This design was run with modified .lib files in place of the original ASAP7 PDK's. Gate delays, capacitances and power were changed (see the excerpt below), so these are not the results of the original ASAP7. The PDK's .lef, .gds and wire RC files are unchanged.

## src/rtl/bus_cmd_pkg.sv

```systemverilog
// Shared constants and types for the byte-command bus initiator.
// Holds opcodes, response codes and the FSM state encoding.
package bus_cmd_pkg;

    localparam logic [7:0] OP_WRITE_WORD = 8'h57;
    localparam logic [7:0] OP_READ_WORD  = 8'h52;
    localparam logic [7:0] OP_WRITE_BYTE = 8'h42;
    localparam logic [7:0] RSP_ACK       = 8'h06;
    localparam logic [7:0] RSP_NAK       = 8'h15;

    typedef enum logic [2:0] {
        ST_IDLE = 3'd0,
        ST_ADDR = 3'd1,
        ST_DATA = 3'd2,
        ST_BUS  = 3'd3,
        ST_RESP = 3'd4
    } state_e;

    function automatic logic is_opcode(input logic [7:0] b);
        return (b == OP_WRITE_WORD) || (b == OP_READ_WORD) || (b == OP_WRITE_BYTE);
    endfunction

    function automatic logic [3:0] lane_mask(input logic [1:0] a);
        return 4'b0001 << a;
    endfunction

endpackage

```

## src/rtl/bus_cmd_master.sv

```systemverilog
// Byte-stream command decoder that issues single bus transactions and
// streams back an ACK, NAK or the little-endian read word.
module bus_cmd_master
    import bus_cmd_pkg::*;
#(
    parameter int unsigned TIMEOUT = 1024
) (
    input  logic        clk,
    input  logic        rst_n,
    input  logic [7:0]  rx_data,
    input  logic        rx_valid,
    output logic        rx_ready,
    output logic [7:0]  tx_data,
    output logic        tx_valid,
    input  logic        tx_ready,
    output logic [31:0] bus_addr,
    output logic [31:0] bus_wdata,
    output logic [3:0]  bus_wmask,
    output logic        bus_wen,
    output logic        bus_ren,
    input  logic [31:0] bus_rdata,
    input  logic        bus_done,
    output logic        busy,
    output logic        err
);

    localparam logic [31:0] TIMEOUT_M1 = 32'(TIMEOUT - 1);

    state_e      state_r;
    logic [7:0]  op_r;
    logic [1:0]  byte_cnt_r;
    logic [31:0] wait_cnt_r;
    logic [31:0] addr_r;
    logic [31:0] wdata_r;
    logic [3:0]  wmask_r;
    logic        wen_r;
    logic        ren_r;
    logic        rx_ready_r;
    logic        tx_valid_r;
    logic [7:0]  tx_data_r;
    logic [23:0] resp_sh_r;
    logic [1:0]  resp_left_r;
    logic        busy_r;
    logic        err_r;

    logic rx_fire_s;
    logic tx_fire_s;
    logic timeout_s;

    assign rx_fire_s = rx_valid && rx_ready_r;
    assign tx_fire_s = tx_valid_r && tx_ready;
    assign timeout_s = (wait_cnt_r == TIMEOUT_M1);

    // Command FSM: field shift-in, bus request, response shift-out.
    always_ff @(posedge clk or negedge rst_n) begin
        if (!rst_n) begin
            state_r     <= ST_IDLE;
            op_r        <= 8'h00;
            byte_cnt_r  <= 2'd0;
            wait_cnt_r  <= 32'd0;
            addr_r      <= 32'd0;
            wdata_r     <= 32'd0;
            wmask_r     <= 4'd0;
            wen_r       <= 1'b0;
            ren_r       <= 1'b0;
            rx_ready_r  <= 1'b0;
            tx_valid_r  <= 1'b0;
            tx_data_r   <= 8'h00;
            resp_sh_r   <= 24'd0;
            resp_left_r <= 2'd0;
            busy_r      <= 1'b0;
            err_r       <= 1'b0;
        end else begin
            case (state_r)
                ST_IDLE: begin
                    rx_ready_r <= 1'b1;
                    if (rx_fire_s) begin
                        busy_r <= 1'b1;
                        if (is_opcode(rx_data)) begin
                            op_r       <= rx_data;
                            byte_cnt_r <= 2'd0;
                            state_r    <= ST_ADDR;
                        end else begin
                            tx_data_r   <= RSP_NAK;
                            tx_valid_r  <= 1'b1;
                            resp_left_r <= 2'd0;
                            err_r       <= 1'b1;
                            rx_ready_r  <= 1'b0;
                            state_r     <= ST_RESP;
                        end
                    end
                end
                ST_ADDR: begin
                    if (rx_fire_s) begin
                        addr_r     <= {rx_data, addr_r[31:8]};
                        byte_cnt_r <= byte_cnt_r + 2'd1;
                        if (byte_cnt_r == 2'd3) begin
                            if (op_r == OP_READ_WORD) begin
                                wmask_r    <= 4'h0;
                                rx_ready_r <= 1'b0;
                                state_r    <= ST_BUS;
                            end else begin
                                state_r <= ST_DATA;
                            end
                        end
                    end
                end
                ST_DATA: begin
                    if (rx_fire_s) begin
                        if (op_r == OP_WRITE_BYTE) begin
                            // Byte writes put the data on every lane; the mask picks one.
                            wdata_r    <= {4{rx_data}};
                            wmask_r    <= lane_mask(addr_r[1:0]);
                            rx_ready_r <= 1'b0;
                            state_r    <= ST_BUS;
                        end else begin
                            wdata_r    <= {rx_data, wdata_r[31:8]};
                            byte_cnt_r <= byte_cnt_r + 2'd1;
                            if (byte_cnt_r == 2'd3) begin
                                wmask_r    <= 4'hF;
                                rx_ready_r <= 1'b0;
                                state_r    <= ST_BUS;
                            end
                        end
                    end
                end
                ST_BUS: begin
                    if (!(wen_r || ren_r)) begin
                        wen_r      <= (op_r != OP_READ_WORD);
                        ren_r      <= (op_r == OP_READ_WORD);
                        wait_cnt_r <= 32'd0;
                    end else if (bus_done) begin
                        // Completion beats a timeout landing in the same cycle.
                        wen_r      <= 1'b0;
                        ren_r      <= 1'b0;
                        tx_valid_r <= 1'b1;
                        state_r    <= ST_RESP;
                        if (ren_r) begin
                            tx_data_r   <= bus_rdata[7:0];
                            resp_sh_r   <= bus_rdata[31:8];
                            resp_left_r <= 2'd3;
                        end else begin
                            tx_data_r   <= RSP_ACK;
                            resp_left_r <= 2'd0;
                        end
                    end else if (timeout_s) begin
                        wen_r       <= 1'b0;
                        ren_r       <= 1'b0;
                        tx_valid_r  <= 1'b1;
                        tx_data_r   <= RSP_NAK;
                        resp_left_r <= 2'd0;
                        err_r       <= 1'b1;
                        state_r     <= ST_RESP;
                    end else begin
                        wait_cnt_r <= wait_cnt_r + 32'd1;
                    end
                end
                ST_RESP: begin
                    if (tx_fire_s) begin
                        if (resp_left_r == 2'd0) begin
                            tx_valid_r <= 1'b0;
                            busy_r     <= 1'b0;
                            rx_ready_r <= 1'b1;
                            state_r    <= ST_IDLE;
                        end else begin
                            tx_data_r   <= resp_sh_r[7:0];
                            resp_sh_r   <= {8'h00, resp_sh_r[23:8]};
                            resp_left_r <= resp_left_r - 2'd1;
                        end
                    end
                end
                default: begin
                    wen_r      <= 1'b0;
                    ren_r      <= 1'b0;
                    tx_valid_r <= 1'b0;
                    rx_ready_r <= 1'b0;
                    busy_r     <= 1'b0;
                    state_r    <= ST_IDLE;
                end
            endcase
        end
    end

    assign rx_ready  = rx_ready_r;
    assign tx_data   = tx_data_r;
    assign tx_valid  = tx_valid_r;
    assign bus_addr  = addr_r;
    assign bus_wdata = wdata_r;
    assign bus_wmask = wmask_r;
    assign bus_wen   = wen_r;
    assign bus_ren   = ren_r;
    assign busy      = busy_r;
    assign err       = err_r;

endmodule

```

## config.mk

```make
export PLATFORM = asap7
export DESIGN_NAME = bus_cmd_master
export DESIGN_NICKNAME = d
export VERILOG_FILES = /design/src/rtl/bus_cmd_pkg.sv /design/src/rtl/bus_cmd_master.sv
export SDC_FILE = /design/constraint.sdc
export NUM_CORES = 1
export LEC_CHECK = 0
export BUFFER_PORTS_ARGS = -buffer_cell BUFx2_ASAP7_75t_R
export CORE_ASPECT_RATIO = 0.5
export CORE_MARGIN = 3
export CORE_UTILIZATION = 45
export CORNER = TC
export DETAILED_ROUTE_END_ITERATION = 7
export PLACE_DENSITY = 0.71
export SLEW_MARGIN = 20
export SYNTH_ARGS = -nofsm -noshare
export SYNTH_HDL_FRONTEND = slang
export SYNTH_SLANG_ARGS = --single-unit
export TC_NLDM_LIB_FILES = /design/modified/asap7sc7p5t_AO_RVT_TT_nldm_211120.lib /design/modified/asap7sc7p5t_INVBUF_RVT_TT_nldm_220122.lib /design/modified/asap7sc7p5t_OA_RVT_TT_nldm_211120.lib /design/modified/asap7sc7p5t_SIMPLE_RVT_TT_nldm_211120.lib /design/modified/asap7sc7p5t_SEQ_RVT_TT_nldm_220123.lib
```

## constraint.sdc

```tcl
# times in ps, capacitances in fF
create_clock -name clk -period 310 [get_ports clk]
set_input_delay 31 -clock clk [delete_from_list [all_inputs] [get_ports clk]]
set_output_delay 31 -clock clk [all_outputs]
set_load 3 [all_outputs]
```

## asap7_excerpts/config.mk

```make
# Excerpt of asap7/config.mk
# A value set with ?= is a default, which the design's own settings replace.
export DONT_USE_CELLS          = *x1p*_ASAP7* *xp*_ASAP7*
export DONT_USE_CELLS          += SDF* ICG*
export MIN_ROUTING_LAYER       ?= M2
export MIN_CLK_ROUTING_LAYER   ?= M4
export MAX_ROUTING_LAYER       ?= M7
```

## asap7_excerpts/tech.lef

```lef
# Excerpt of asap7/lef/asap7_tech_1x_201209.lef
LAYER M1
  TYPE ROUTING ;
  DIRECTION VERTICAL ;
  PITCH 0.036 ;
  WIDTH 0.018 ;
END M1
LAYER M2
  TYPE ROUTING ;
  DIRECTION HORIZONTAL ;
  WIDTH 0.018 ;
  PITCH 0.045 0.036 ;
END M2
LAYER M3
  TYPE ROUTING ;
  DIRECTION VERTICAL ;
  PITCH 0.036 ;
  WIDTH 0.018 ;
END M3
LAYER M4
  TYPE ROUTING ;
  DIRECTION HORIZONTAL ;
  PITCH 0.048 ;
  WIDTH 0.024 ;
END M4
LAYER M5
  TYPE ROUTING ;
  DIRECTION VERTICAL ;
  PITCH 0.048 ;
  WIDTH 0.024 ;
END M5
LAYER M6
  TYPE ROUTING ;
  DIRECTION HORIZONTAL ;
  PITCH 0.064 ;
  WIDTH 0.032 ;
END M6
LAYER M7
  TYPE ROUTING ;
  DIRECTION VERTICAL ;
  PITCH 0.064 ;
  WIDTH 0.032 ;
  TYPE ROUTING ;
  DIRECTION VERTICAL ;
END M7
# Excerpt of asap7/lef/asap7sc7p5t_28_R_1x_220121a.lef
SITE asap7sc7p5t
  CLASS CORE ;
  SIZE 0.054 BY 0.270 ;
END asap7sc7p5t
```

## asap7_excerpts/setRC.tcl

```tcl
# Excerpt of asap7/setRC.tcl
# kohm/um and fF/um, for estimates until the routed wires are extracted.
set_layer_rc -layer M2 -resistance 4.62311E-02 -capacitance 1.84542E-01
set_layer_rc -layer M3 -resistance 3.63251E-02 -capacitance 1.53955E-01
set_layer_rc -layer M4 -resistance 2.03083E-02 -capacitance 1.89434E-01
set_layer_rc -layer M5 -resistance 1.93005E-02 -capacitance 1.71593E-01
set_layer_rc -layer M6 -resistance 1.18619E-02 -capacitance 1.76146E-01
set_layer_rc -layer M7 -resistance 1.25311E-02 -capacitance 1.47030E-01
set_wire_rc -signal -resistance 3.23151E-02 -capacitance 1.73323E-01
set_wire_rc -clock -resistance 5.13971E-02 -capacitance 1.44549E-01
```

## asap7_excerpts/modified/cells.lib

```liberty
/* modified .lib (not the original values) */
/* An excerpt, not the whole library; the values are the modified ones that the flow read. Cells:
   for some kinds of gate, the type with the most instances after synthesis. Some cells of the worst
   setup path after layout are included. Delay tables are given for some arcs of that path, cut to
   the rows and columns near its slews and loads. Further tables are examples, with their first few
   index points only. Units and nominal conditions, the same in each file, are given once. Other
   cells, attributes and tables are omitted. */
/* /design/modified/asap7sc7p5t_AO_RVT_TT_nldm_211120.lib (modified) */
library (asap7sc7p5t_AO_RVT_TT_nldm_211120) {
  delay_model : table_lookup;
  capacitive_load_unit (1,ff);
  leakage_power_unit : "1pW";
  time_unit : "1ps";
  voltage_unit : "1V";
  nom_voltage : 0.7;
  lu_table_template (delay_template_7x7_x1) {
    variable_1 : input_net_transition;
    variable_2 : total_output_net_capacitance;
  }
  cell (AO21x1_ASAP7_75t_R) {
    area : 0.08748;
    leakage_power () {
      value : 82.5064;
    }
    pin (Y) {
      direction : output;
      function : "(A1 * A2) + (B)";
      max_capacitance : 46.08;
      timing () {
        related_pin : "A1";
        timing_sense : positive_unate;
        timing_type : combinational;
        cell_rise (delay_template_7x7_x1) {
          index_1 ("5, 10, 20");
          index_2 ("0.72, 1.44");
          values ( \
            "10.7702, 12.8842", \
            "11.4859, 13.5988", \
            "12.8004, 14.9156" \
          );
        }
      }
    }
    pin (A1) {
      direction : input;
      capacitance : 0.600507;
    }
    pin (A2) {
      direction : input;
      capacitance : 0.615622;
    }
    pin (B) {
      direction : input;
      capacitance : 0.616396;
    }
  }
}
/* /design/modified/asap7sc7p5t_INVBUF_RVT_TT_nldm_220122.lib (modified) */
library (asap7sc7p5t_INVBUF_RVT_TT_nldm_211120) {
  lu_table_template (delay_template_7x7_x1) {
    variable_1 : input_net_transition;
    variable_2 : total_output_net_capacitance;
  }
  cell (BUFx2_ASAP7_75t_R) {
    area : 0.0729;
    leakage_power () {
      value : 100.955;
    }
    pin (Y) {
      direction : output;
      function : "A";
      max_capacitance : 92.16;
    }
    pin (A) {
      direction : input;
      capacitance : 0.470166;
    }
  }
  cell (BUFx3_ASAP7_75t_R) {
    area : 0.08748;
    pin (Y) {
      direction : output;
      function : "A";
      max_capacitance : 92.16;
      timing () {
        related_pin : "A";
        timing_sense : positive_unate;
        timing_type : combinational;
        cell_fall (delay_template_7x7_x1) {
          index_1 ("20, 40");
          index_2 ("1.44, 2.88");
          values ( \
            "24.6652, 27.1448", \
            "31.616, 34.2245" \
          );
        }
      }
    }
    pin (A) {
      direction : input;
      capacitance : 0.554039;
    }
  }
  cell (INVx1_ASAP7_75t_R) {
    area : 0.04374;
    leakage_power () {
      value : 34.788;
    }
    pin (Y) {
      direction : output;
      function : "!A";
      max_capacitance : 46.08;
      timing () {
        related_pin : "A";
        timing_sense : negative_unate;
        timing_type : combinational;
        cell_rise (delay_template_7x7_x1) {
          index_1 ("5, 10");
          index_2 ("0.72, 1.44");
          values ( \
            "5.04222, 7.18411", \
            "6.35053, 8.47961" \
          );
        }
      }
    }
    pin (A) {
      direction : input;
      capacitance : 0.582732;
    }
  }
}
/* /design/modified/asap7sc7p5t_OA_RVT_TT_nldm_211120.lib (modified) */
library (asap7sc7p5t_OA_RVT_TT_nldm_211120) {
  lu_table_template (delay_template_7x7_x1) {
    variable_1 : input_net_transition;
    variable_2 : total_output_net_capacitance;
  }
  power_lut_template (power_template_7x7_x1) {
    variable_1 : input_transition_time;
    variable_2 : total_output_net_capacitance;
  }
  cell (OA21x2_ASAP7_75t_R) {
    area : 0.10206;
    leakage_power () {
      value : 140.479;
    }
    pin (Y) {
      direction : output;
      function : "(A1 * B) + (A2 * B)";
      max_capacitance : 92.16;
      timing () {
        related_pin : "A1";
        timing_sense : positive_unate;
        timing_type : combinational;
        cell_fall (delay_template_7x7_x1) {
          index_1 ("10, 20");
          index_2 ("1.44, 2.88");
          values ( \
            "31.396, 35.742", \
            "34.5505, 38.8914" \
          );
        }
      }
      internal_power () {
        related_pin : "B";
        when : "(!A1 * A2)";
        rise_power (power_template_7x7_x1) {
          index_1 ("5, 10, 20");
          index_2 ("1.44, 2.88, 5.76");
          values ( \
            "0.137306, 0.143941, 0.150673", \
            "0.134378, 0.140814, 0.147718", \
            "0.13107, 0.13405, 0.141548" \
          );
        }
      }
    }
    pin (A1) {
      direction : input;
      capacitance : 0.454841;
    }
    pin (A2) {
      direction : input;
      capacitance : 0.479611;
    }
    pin (B) {
      direction : input;
      capacitance : 0.469576;
    }
  }
}
/* /design/modified/asap7sc7p5t_SIMPLE_RVT_TT_nldm_211120.lib (modified) */
library (asap7sc7p5t_SIMPLE_RVT_TT_nldm_211120) {
  lu_table_template (delay_template_7x7_x1) {
    variable_1 : input_net_transition;
    variable_2 : total_output_net_capacitance;
  }
  power_lut_template (power_template_7x7_x1) {
    variable_1 : input_transition_time;
    variable_2 : total_output_net_capacitance;
  }
  cell (AND3x1_ASAP7_75t_R) {
    area : 0.08748;
    leakage_power () {
      value : 96.7296;
    }
    pin (Y) {
      direction : output;
      function : "(A * B * C)";
      max_capacitance : 46.08;
      timing () {
        related_pin : "A";
        timing_sense : positive_unate;
        timing_type : combinational;
        cell_rise (delay_template_7x7_x1) {
          index_1 ("5, 10");
          index_2 ("0.72, 1.44, 2.88");
          values ( \
            "18.6177, 21.8328, 27.3311", \
            "19.7192, 22.9744, 28.4095" \
          );
        }
      }
    }
    pin (A) {
      direction : input;
      capacitance : 0.495394;
    }
    pin (B) {
      direction : input;
      capacitance : 0.464533;
    }
    pin (C) {
      direction : input;
      capacitance : 0.463924;
    }
  }
  cell (MAJx2_ASAP7_75t_R) {
    area : 0.13122;
    leakage_power () {
      value : 121.917;
    }
    pin (Y) {
      direction : output;
      function : "(A * B) + (A * C) + (B * C)";
      max_capacitance : 92.16;
      timing () {
        related_pin : "A";
        timing_sense : positive_unate;
        timing_type : combinational;
        cell_rise (delay_template_7x7_x1) {
          index_1 ("5, 10");
          index_2 ("1.44, 2.88");
          values ( \
            "22.4607, 26.4463", \
            "23.9896, 27.9673" \
          );
        }
      }
    }
    pin (A) {
      direction : input;
      capacitance : 0.555785;
    }
    pin (B) {
      direction : input;
      capacitance : 1.04877;
    }
    pin (C) {
      direction : input;
      capacitance : 0.891879;
    }
  }
  cell (NAND2x1_ASAP7_75t_R) {
    area : 0.08748;
    leakage_power () {
      value : 42.8807;
    }
    pin (Y) {
      direction : output;
      function : "(!A) + (!B)";
      max_capacitance : 46.08;
      timing () {
        related_pin : "A";
        timing_sense : negative_unate;
        timing_type : combinational;
        cell_rise (delay_template_7x7_x1) {
          index_1 ("5, 10, 20");
          index_2 ("0.72, 1.44");
          values ( \
            "11.5186, 14.8088", \
            "13.4227, 16.8209", \
            "17.4833, 20.8175" \
          );
        }
      }
      internal_power () {
        related_pin : "B";
        rise_power (power_template_7x7_x1) {
          index_1 ("5, 10, 20");
          index_2 ("0.72, 1.44, 2.88");
          values ( \
            "0.168689, 0.175399, 0.180834", \
            "0.162052, 0.16731, 0.173391", \
            "0.155487, 0.159488, 0.165547" \
          );
        }
      }
    }
    pin (A) {
      direction : input;
      capacitance : 0.92087;
    }
    pin (B) {
      direction : input;
      capacitance : 0.921008;
    }
  }
  cell (NOR2x1_ASAP7_75t_R) {
    area : 0.08748;
    leakage_power () {
      value : 78.7803;
    }
    pin (Y) {
      direction : output;
      function : "(!A * !B)";
      max_capacitance : 46.08;
      timing () {
        related_pin : "A";
        timing_sense : negative_unate;
        timing_type : combinational;
        cell_rise (delay_template_7x7_x1) {
          index_1 ("5, 10");
          index_2 ("0.72, 1.44, 2.88");
          values ( \
            "6.55228, 8.53302, 12.4351", \
            "7.6138, 9.61018, 13.5326" \
          );
        }
      }
    }
    pin (A) {
      direction : input;
      capacitance : 0.961306;
    }
    pin (B) {
      direction : input;
      capacitance : 0.976493;
    }
  }
  cell (OR3x1_ASAP7_75t_R) {
    area : 0.08748;
    leakage_power () {
      value : 52.3568;
    }
    pin (Y) {
      direction : output;
      function : "(A) + (B) + (C)";
      max_capacitance : 46.08;
    }
    pin (A) {
      direction : input;
      capacitance : 0.609254;
    }
    pin (B) {
      direction : input;
      capacitance : 0.569654;
    }
    pin (C) {
      direction : input;
      capacitance : 0.569948;
    }
  }
  cell (OR4x1_ASAP7_75t_R) {
    area : 0.10206;
    pin (Y) {
      direction : output;
      function : "(A) + (B) + (C) + (D)";
      max_capacitance : 46.08;
      timing () {
        related_pin : "D";
        timing_sense : positive_unate;
        timing_type : combinational;
        cell_fall (delay_template_7x7_x1) {
          index_1 ("20, 40, 80, 160");
          index_2 ("1.44, 2.88");
          values ( \
            "35.775, 41.1847", \
            "38.5633, 43.9456", \
            "42.6831, 48.2788", \
            "48.5735, 54.3811" \
          );
        }
      }
    }
    pin (A) {
      direction : input;
      capacitance : 0.61406;
    }
    pin (B) {
      direction : input;
      capacitance : 0.568411;
    }
    pin (C) {
      direction : input;
      capacitance : 0.56421;
    }
    pin (D) {
      direction : input;
      capacitance : 0.584249;
    }
  }
  cell (TIEHIx1_ASAP7_75t_R) {
    area : 0.04374;
    leakage_power () {
      value : 0.762845;
    }
    pin (H) {
      direction : output;
      function : "1";
    }
  }
  cell (XOR2x2_ASAP7_75t_R) {
    area : 0.16038;
    leakage_power () {
      value : 174.685;
    }
    pin (Y) {
      direction : output;
      function : "(A * !B) + (!A * B)";
      max_capacitance : 92.16;
      timing () {
        related_pin : "A";
        timing_sense : positive_unate;
        timing_type : combinational;
        when : "!B";
        cell_rise (delay_template_7x7_x1) {
          index_1 ("5, 10, 20");
          index_2 ("1.44, 2.88");
          values ( \
            "20.6056, 24.1002", \
            "21.6847, 25.1769", \
            "23.6855, 27.1614" \
          );
        }
      }
    }
    pin (A) {
      direction : input;
      capacitance : 0.819545;
    }
    pin (B) {
      direction : input;
      capacitance : 0.865108;
    }
  }
}
/* /design/modified/asap7sc7p5t_SEQ_RVT_TT_nldm_220123.lib (modified) */
library (asap7sc7p5t_SEQ_RVT_TT_nldm_220123) {
  lu_table_template (delay_template_7x7) {
    variable_1 : input_net_transition;
    variable_2 : total_output_net_capacitance;
  }
  power_lut_template (passive_power_template_7x1) {
    variable_1 : input_transition_time;
  }
  cell (DFFASRHQNx1_ASAP7_75t_R) {
    area : 0.37908;
    leakage_power () {
      value : 248.157;
    }
    pin (QN) {
      direction : output;
      function : "IQN";
      max_capacitance : 46.08;
      timing () {
        related_pin : "CLK";
        timing_sense : non_unate;
        timing_type : rising_edge;
        cell_fall (delay_template_7x7) {
          index_1 ("10, 20, 40");
          index_2 ("1.44, 2.88");
          values ( \
            "41.302, 47.5723", \
            "43.6197, 49.8913", \
            "47.5285, 53.802" \
          );
        }
      }
    }
    pin (CLK) {
      direction : input;
      capacitance : 0.393464;
      internal_power () {
        when : "(!D * !RESETN * !SETN * !QN)";
        rise_power (passive_power_template_7x1) {
          index_1 ("5, 10, 20");
          values ( \
            "0.277695, 0.274672, 0.269597" \
          );
        }
      }
    }
    pin (D) {
      direction : input;
      capacitance : 0.477427;
    }
    pin (RESETN) {
      direction : input;
      capacitance : 0.628821;
    }
    pin (SETN) {
      direction : input;
      capacitance : 0.917532;
    }
    ff (IQN,IQNN) {
      clear : "!SETN";
      clocked_on : "CLK";
      next_state : "!D";
      preset : "!RESETN";
    }
  }
}
```

(results with the modified .lib)
; ---- Word-level counts from Yosys, hierarchy flattened
; Cells that the tools add are included.
; Widths: inputs -> output; s select.
[op_classes]
n_addsub = 3
n_eq_ne = 33
shifts = 1
muxes = 85
bitwise = 4
n_reduce_logical = 29
[op_table]
columns = operator, count
row1 = $mux 24, 6
row2 = $mux 32, 3
row3 = $mux 8, 8
row4 = $pmux 24 s2, 1
row5 = $eq 8x7->1 const B, 5
row6 = $mux 3, 12
row7 = $ne 2x2->1 const B, 18
row8 = $add 32x1->32 const B, 1
row9 = $eq 32x10->1 const B, 1
row10 = $mux 2, 13
row11 = $mux 1, 25
row12 = $mux 4, 6
row13 = $pmux 8 s3, 1
row14 = $reduce_and 6->1, 4
row15 = $pmux 3 s5, 1
row16 = $reduce_and 7->1, 2
row17 = $pmux 2 s3, 2
row18 = $reduce_and 9->1, 1
row19 = $ne 8x7->1 const B, 1
row20 = $pmux 4 s2, 1
row21 = $reduce_and 8->1, 1
row22 = $eq 3x2->1 const B, 2
row23 = $ne 3x3->1 const B, 2
row24 = $pmux 1 s2, 3
row25 = other kinds (23), 35
[totals]
register_bits = 153
out_inout_bits = 82
elab_cells = 171

; ---- Logic depth before layout (Yosys ltp)
[depth]
ltp_word = 6
mapped_depth = 10
mapped_depth_nobuf = 6

; ---- Least setup slack after synthesis
; OpenSTA, ideal clock, no wires.
[synth_timing]
path_type = register -> register
start = register wait_cnt_r[2]
end = register wait_cnt_r[20]
arrival_ps = 283.6
required_ps = 304.7
setup_slack_ps = 21.1
stages_incl_launch_ff = 10
n_path_buf = 3
synth_period_minus_slack_ps = 288.9
path_cell_list = DFFASRHQNx1 OR4x1 NOR2x2 AND4x1 BUFx6f OA21x2 BUFx6f OAI21x1 OA211x2 BUFx6f
[synth_via]
elab_chain_len = 4
word_cells_on_any_way = 7
[synth_lines]
columns = item, line_no
row1 = start: declaration, bus_cmd_master.sv:32  ; logic [31:0] wait_cnt_r;
row2 = start signal: assignment, bus_cmd_master.sv:155  ; wait_cnt_r <= wait_cnt_r + 32'd1;
row3 = $add 32x1->32, bus_cmd_master.sv:155
row4 = $mux 32, bus_cmd_master.sv:146  ; end else if (timeout_s) begin
row5 = $mux 32, bus_cmd_master.sv:132  ; end else if (bus_done) begin
row6 = $mux 32, bus_cmd_master.sv:128  ; if (!(wen_r || ren_r)) begin
; Several ways; a longest one is shown, not always the timed one. The select of a mux whose other input is x is not followed.
; A chain may end at the register's enable or synchronous reset.

; ---- Final worst setup path
[layout_timing]
start = register wait_cnt_r[3]
end = register wait_cnt_r[25]
; The elaborated chain is that of the path after synthesis.

; ---- Cells and area after synthesis, for the excerpt's cell types
[synth_cells_by_type]
columns = lib_cell, count, area_um2
row1 = DFFASRHQNx1, 153, 57.999
row2 = INVx1, 132, 5.774
row3 = NAND2x1, 70, 6.124
row4 = OA21x2, 58, 5.919
row5 = AO21x1, 56, 4.899
row6 = AND3x1, 46, 4.024
row7 = BUFx2, 40, 2.916
row8 = OR3x1, 26, 2.274
row9 = OR4x1, 20, 2.041
row10 = NOR2x1, 17, 1.487
row11 = BUFx3, 3, 0.262
row12 = XOR2x2, 1, 0.160
row13 = MAJx2, 1, 0.131
row14 = TIEHIx1, 1, 0.044
row15 = types not in the excerpt (23), 218, 25.238
row16 = total, 842, 119.294

; ---- Worst setup path after layout, arc by arc
; With extracted wires. A load is pins plus wire; the timer also models wire resistance, so a delay can differ from the table's value at that load.
[layout_path_start]
path_type = register -> register
launch_clock_arrival_ps = 83.5
[layout_arcs]
columns = lib_cell, arc, edge_in_out, wire_delay_in_ps, in_slew_ps, fanout, output_load_fF, arc_delay_ps, out_arrival_ps
row1 = DFFASRHQNx1, CLK to QN, rise to fall, 0.0, 12.7, 3, 2.68, 47.2, 130.7
row2 = OR4x1, D to Y, fall to fall, 0.2, 25.7, 2, 2.75, 41.3, 172.2
row3 = BUFx3, A to Y, fall to fall, 0.2, 23.6, 4, 2.49, 27.6, 200.1
row4 = OR2x2, A to Y, fall to fall, 0.2, 12.0, 11, 7.69, 30.5, 230.8
row5 = OR3x1, A to Y, fall to fall, 0.9, 27.8, 8, 6.21, 42.8, 274.5
row6 = OR4x1, D to Y, fall to fall, 1.3, 42.0, 2, 1.87, 40.3, 316.0
row7 = OA21x2, A2 to Y, fall to fall, 0.2, 18.7, 1, 0.50, 32.0, 348.2
row8 = OA21x2, A1 to Y, fall to fall, 0.0, 11.0, 1, 0.55, 29.0, 377.2
[layout_path_end]
arrival_ps = 377.3
required_ps = 385.5
setup_slack_ps = 8.2

(results with the modified .lib)
==> results.sh <==
export IMPL_leakage_nw=102.1
export IMPL_grt_pass1_wl_mm=4.286
export IMPL_drt_wirelength_per_cell_microns=2.178
export IMPL_ctsLongestPathBuffers=2
export IMPL_cp_top_family="simple AND/OR/NAND/NOR gates"
export IMPL_synth_top_area_share_pct=48.62
export IMPL_num_vias=9027
export IMPL_nNetsFinal=1228
export IMPL_setup_viol=0
export IMPL_area_growth_syn_to_layout_pct=24.00
export IMPL_grt_overflow=0
export IMPL_gp_congestion=0.5592
export IMPL_slew_headroom_pct=55.10
export IMPL_worstPathRequired_ps=386
export IMPL_finalCritPeriodShare_pct=97.34
export IMPL_tns_ps=0
export IMPL_final_common_cell="BUFx2"
export IMPL_cp_startpoint="wait_cnt_r[3]"
export IMPL_cts_made_buffers=17
export IMPL_cap_violations=0
export IMPL_vias_per_cell=7.086
export IMPL_cts_tree="done"
export IMPL_row_count=41
export IMPL_yosys_register_bits=153
export IMPL_synth_largest_area_cell="DFFASRHQNx1"
export IMPL_worst_slew_pin_slew_ps=143.7
export IMPL_synth_async_sr_flop_share_pct=100.0
export IMPL_htree_levels=4
export IMPL_cp_slowest_cell="DFFASRHQNx1"
export IMPL_critPathCaptureType="flop"
export IMPL_reg2reg_from="wait_cnt_r[3]"
export IMPL_place_area_sq_um=137.8
export IMPL_arrival_ps=377
export IMPL_die_area_sq_um=508.3
export IMPL_clock_fmax_mhz=3314
export IMPL_netlist_top_cells_area="DFFASRHQNx1, AOI21x1, NAND2x1"
export IMPL_start_util_pct=46.96
export IMPL_maxSlewViolCount=0
export IMPL_path_class="flop to flop"
export IMPL_die_w_microns=29.03
export IMPL_grt_pass1_vias=8114
export IMPL_power_density_nw_per_um2=8272
export IMPL_path_cells="OR4x1 -> BUFx3 -> OR2x2 -> OR3x1 -> OR4x1 -> OA21x2 -> OA21x2"
export IMPL_io_buffers=126
export IMPL_grtUsageTotal_pct=6.569
export IMPL_cp_max_fo=11
export IMPL_wl_mm=2.775
export IMPL_synth_main_ff_cell="DFFASRHQNx1"
export IMPL_clock_root_buffer="BUFx8"
export IMPL_rr_worst_depth=7
export IMPL_status="complete, no violations"
export IMPL_die_h_microns=17.51
export IMPL_clock_latency_ps=86
export IMPL_antenna_cells=0
export IMPL_regArea_sq_um=58.00
export IMPL_instances_no_fill=1274
export IMPL_clock_skew_ps=7.204
export IMPL_final_cell_area_sq_um=147.9
export IMPL_crit_cells=7
export IMPL_min_path_type="primary input to async pin"
export IMPL_cts_setup_buffers=0
export IMPL_synth_area_per_cell_sq_um=0.1417
export IMPL_setup_worst_path_end="wait_cnt_r[25]"
export IMPL_grt_start_max_net_pins=54
export IMPL_vdd_drop_max_v=0.004203
export IMPL_ys_seq_area_share_pct=48.62
export IMPL_reg2reg_to="wait_cnt_r[25]"
export IMPL_layout_drive_gt1_share_pct=34.23
export IMPL_fin_crit_ps=301.8
export IMPL_multi_input_area_sq_um=51.38
export IMPL_rsz0062_at_grt="false"
export IMPL_dr_pass1_iters=4
export IMPL_finalHoldViolations=0
export IMPL_fillerInstances=1314
export IMPL_dp_hpwl_mm=2.091
export IMPL_ios=127
export IMPL_drtAntennaViolNets=0
export IMPL_synth_area_sq_um=119.3
export IMPL_synth_cell_types=37
export IMPL_clk_pin_slew_ps=13
export IMPL_cp_start_kind="flop"
export IMPL_critical_path_max_stage_delay_ps=47
export IMPL_drc=0
export IMPL_final_cell_mix="BUFx2, DFFASRHQNx1, TIEHIx1"
export IMPL_cts_sinks=153
export IMPL_rrSetupSlack_ps=8
export IMPL_place_inst=1197
export IMPL_critPathBufInv=1
export IMPL_coreArea_sq_um=254.1
export IMPL_dr_first_iter_drc_count=160
export IMPL_synth_cells=842
export IMPL_ys_warnings_count=1
[stage by stage]
| stage | total power, W | worst slack, ps | hold slack, ps | util, % |
|---|---|---|---|---|
| after floorplan | 0.0004253 | 21.13 | 16.40 | - |
| final | 0.001224 | 8.233 | 3.505 | 58.23 |
| after detailed placement | 0.0004531 | 13.48 | 37.81 | 54.22 |
| after global routing | 0.001252 | 2.472 | 0.6329 | 58.23 |
| after global placement | 0.0004527 | 18.32 | 37.52 | 54.22 |
| after CTS | 0.001231 | 9.099 | 0.08882 | 58.19 |
[state kept, by name, summed over array words and instances (netlist names), 2 cells and up]
| name | cells |
|---|---|
| bus_addr | 32 |
| bus_wdata | 32 |
| wait_cnt_r | 32 |
| resp_sh_r | 24 |
| op_r | 8 |
| tx_data | 8 |
| bus_wmask | 4 |
| state_r | 3 |
| byte_cnt_r | 2 |
| resp_left_r | 2 |
[cell families after synthesis]
family	Yosys count	synth area share, %
compound gates	252	23.16
simple gates	252	19.58
buf+inv	182	8.360
flops	153	48.62
xor+xnor	1	0.1344
fa+ha+maj	1	0.1100
other cells	1	0.03667
[per-layer routing]
| layer | up-vias | GRT usage, % | wire [microns] |
|---|---|---|---|
| M6 | 4 | 0 | 0 |
| M1 | 3386 | - | - |
| M7 | - | 0 | 5 |
| M3 | 571 | 13.68 | 1415 |
| M5 | 6 | 2.876 | 185 |
| M4 | 164 | 2.155 | 267 |
| M2 | 4896 | 13.36 | 901 |
[worst min path at each step]
| stage | from | endpoint | slack (ps) |
|---|---|---|---|
| 6_report | rst_n | wait_cnt_r[8] | 4 |
| 5_1_grt | rx_data[3] | bus_wdata[27] | 0.6 |
| 4_1_cts | rx_data[3] | bus_wdata[27] | 0.09 |
| 3_5_place_dp | resp_sh_r[15] | resp_sh_r[15] | 38 |
| 3_3_place_gp | resp_sh_r[12] | resp_sh_r[12] | 38 |
| 2_1_floorplan | rst_n | bus_addr[0] | 16 |
[cell type report]
| type | count | share of cell area, % |
|---|---|---|
| Clock buffer | 22 | 4.140 |
| Clock inverter | 6 | 0.3055 |
| Inverter | 132 | 3.903 |
| Multi-Input combinational cell | 507 | 34.73 |
| Sequential cell | 153 | 39.21 |
| Tap cell | 82 | 1.616 |
| Tie cell | 153 | 4.524 |
| Timing Repair Buffer | 219 | 11.57 |
[synthesized netlist by cell type, types with 3 or more instances]
master / n
DFFASRHQNx1: 153
INVx1: 132
NAND2x1: 70
OA21x2: 58
AO21x1: 56
AOI21x1: 54
AND3x1: 46
OA211x2: 46
BUFx2: 40
AND2x2: 33
OR3x1: 26
OR4x1: 20
OAI21x1: 19
NOR2x1: 17
AND4x1: 14
OR2x2: 10
BUFx6f: 7
OA33x2: 5
OR5x1: 5
AO221x1: 4
AO32x1: 3
BUFx3: 3
NAND3x1: 3
NOR3x1: 3
[report_power, final]
group | switching (W) | leakage (nW) | total (W) | internal [W]
sequential | 0.000000122 | 21.8 | 0.000402 | 0.000402
clock | 0.000220 | 7.40 | 0.000767 | 0.000547
combinational | 0.0000318 | 72.9 | 0.0000548 | 0.0000229
total | 0.000252 | 102 | 0.00122 | 0.000972
[repair_timing]
action,4_1_cts,5_1_grt
resized for setup,0,0
hold buffers,48,0
setup endpoints to repair,0,1
endpoints found under the hold margin,94,0
(Power assumes the default switching activity.)
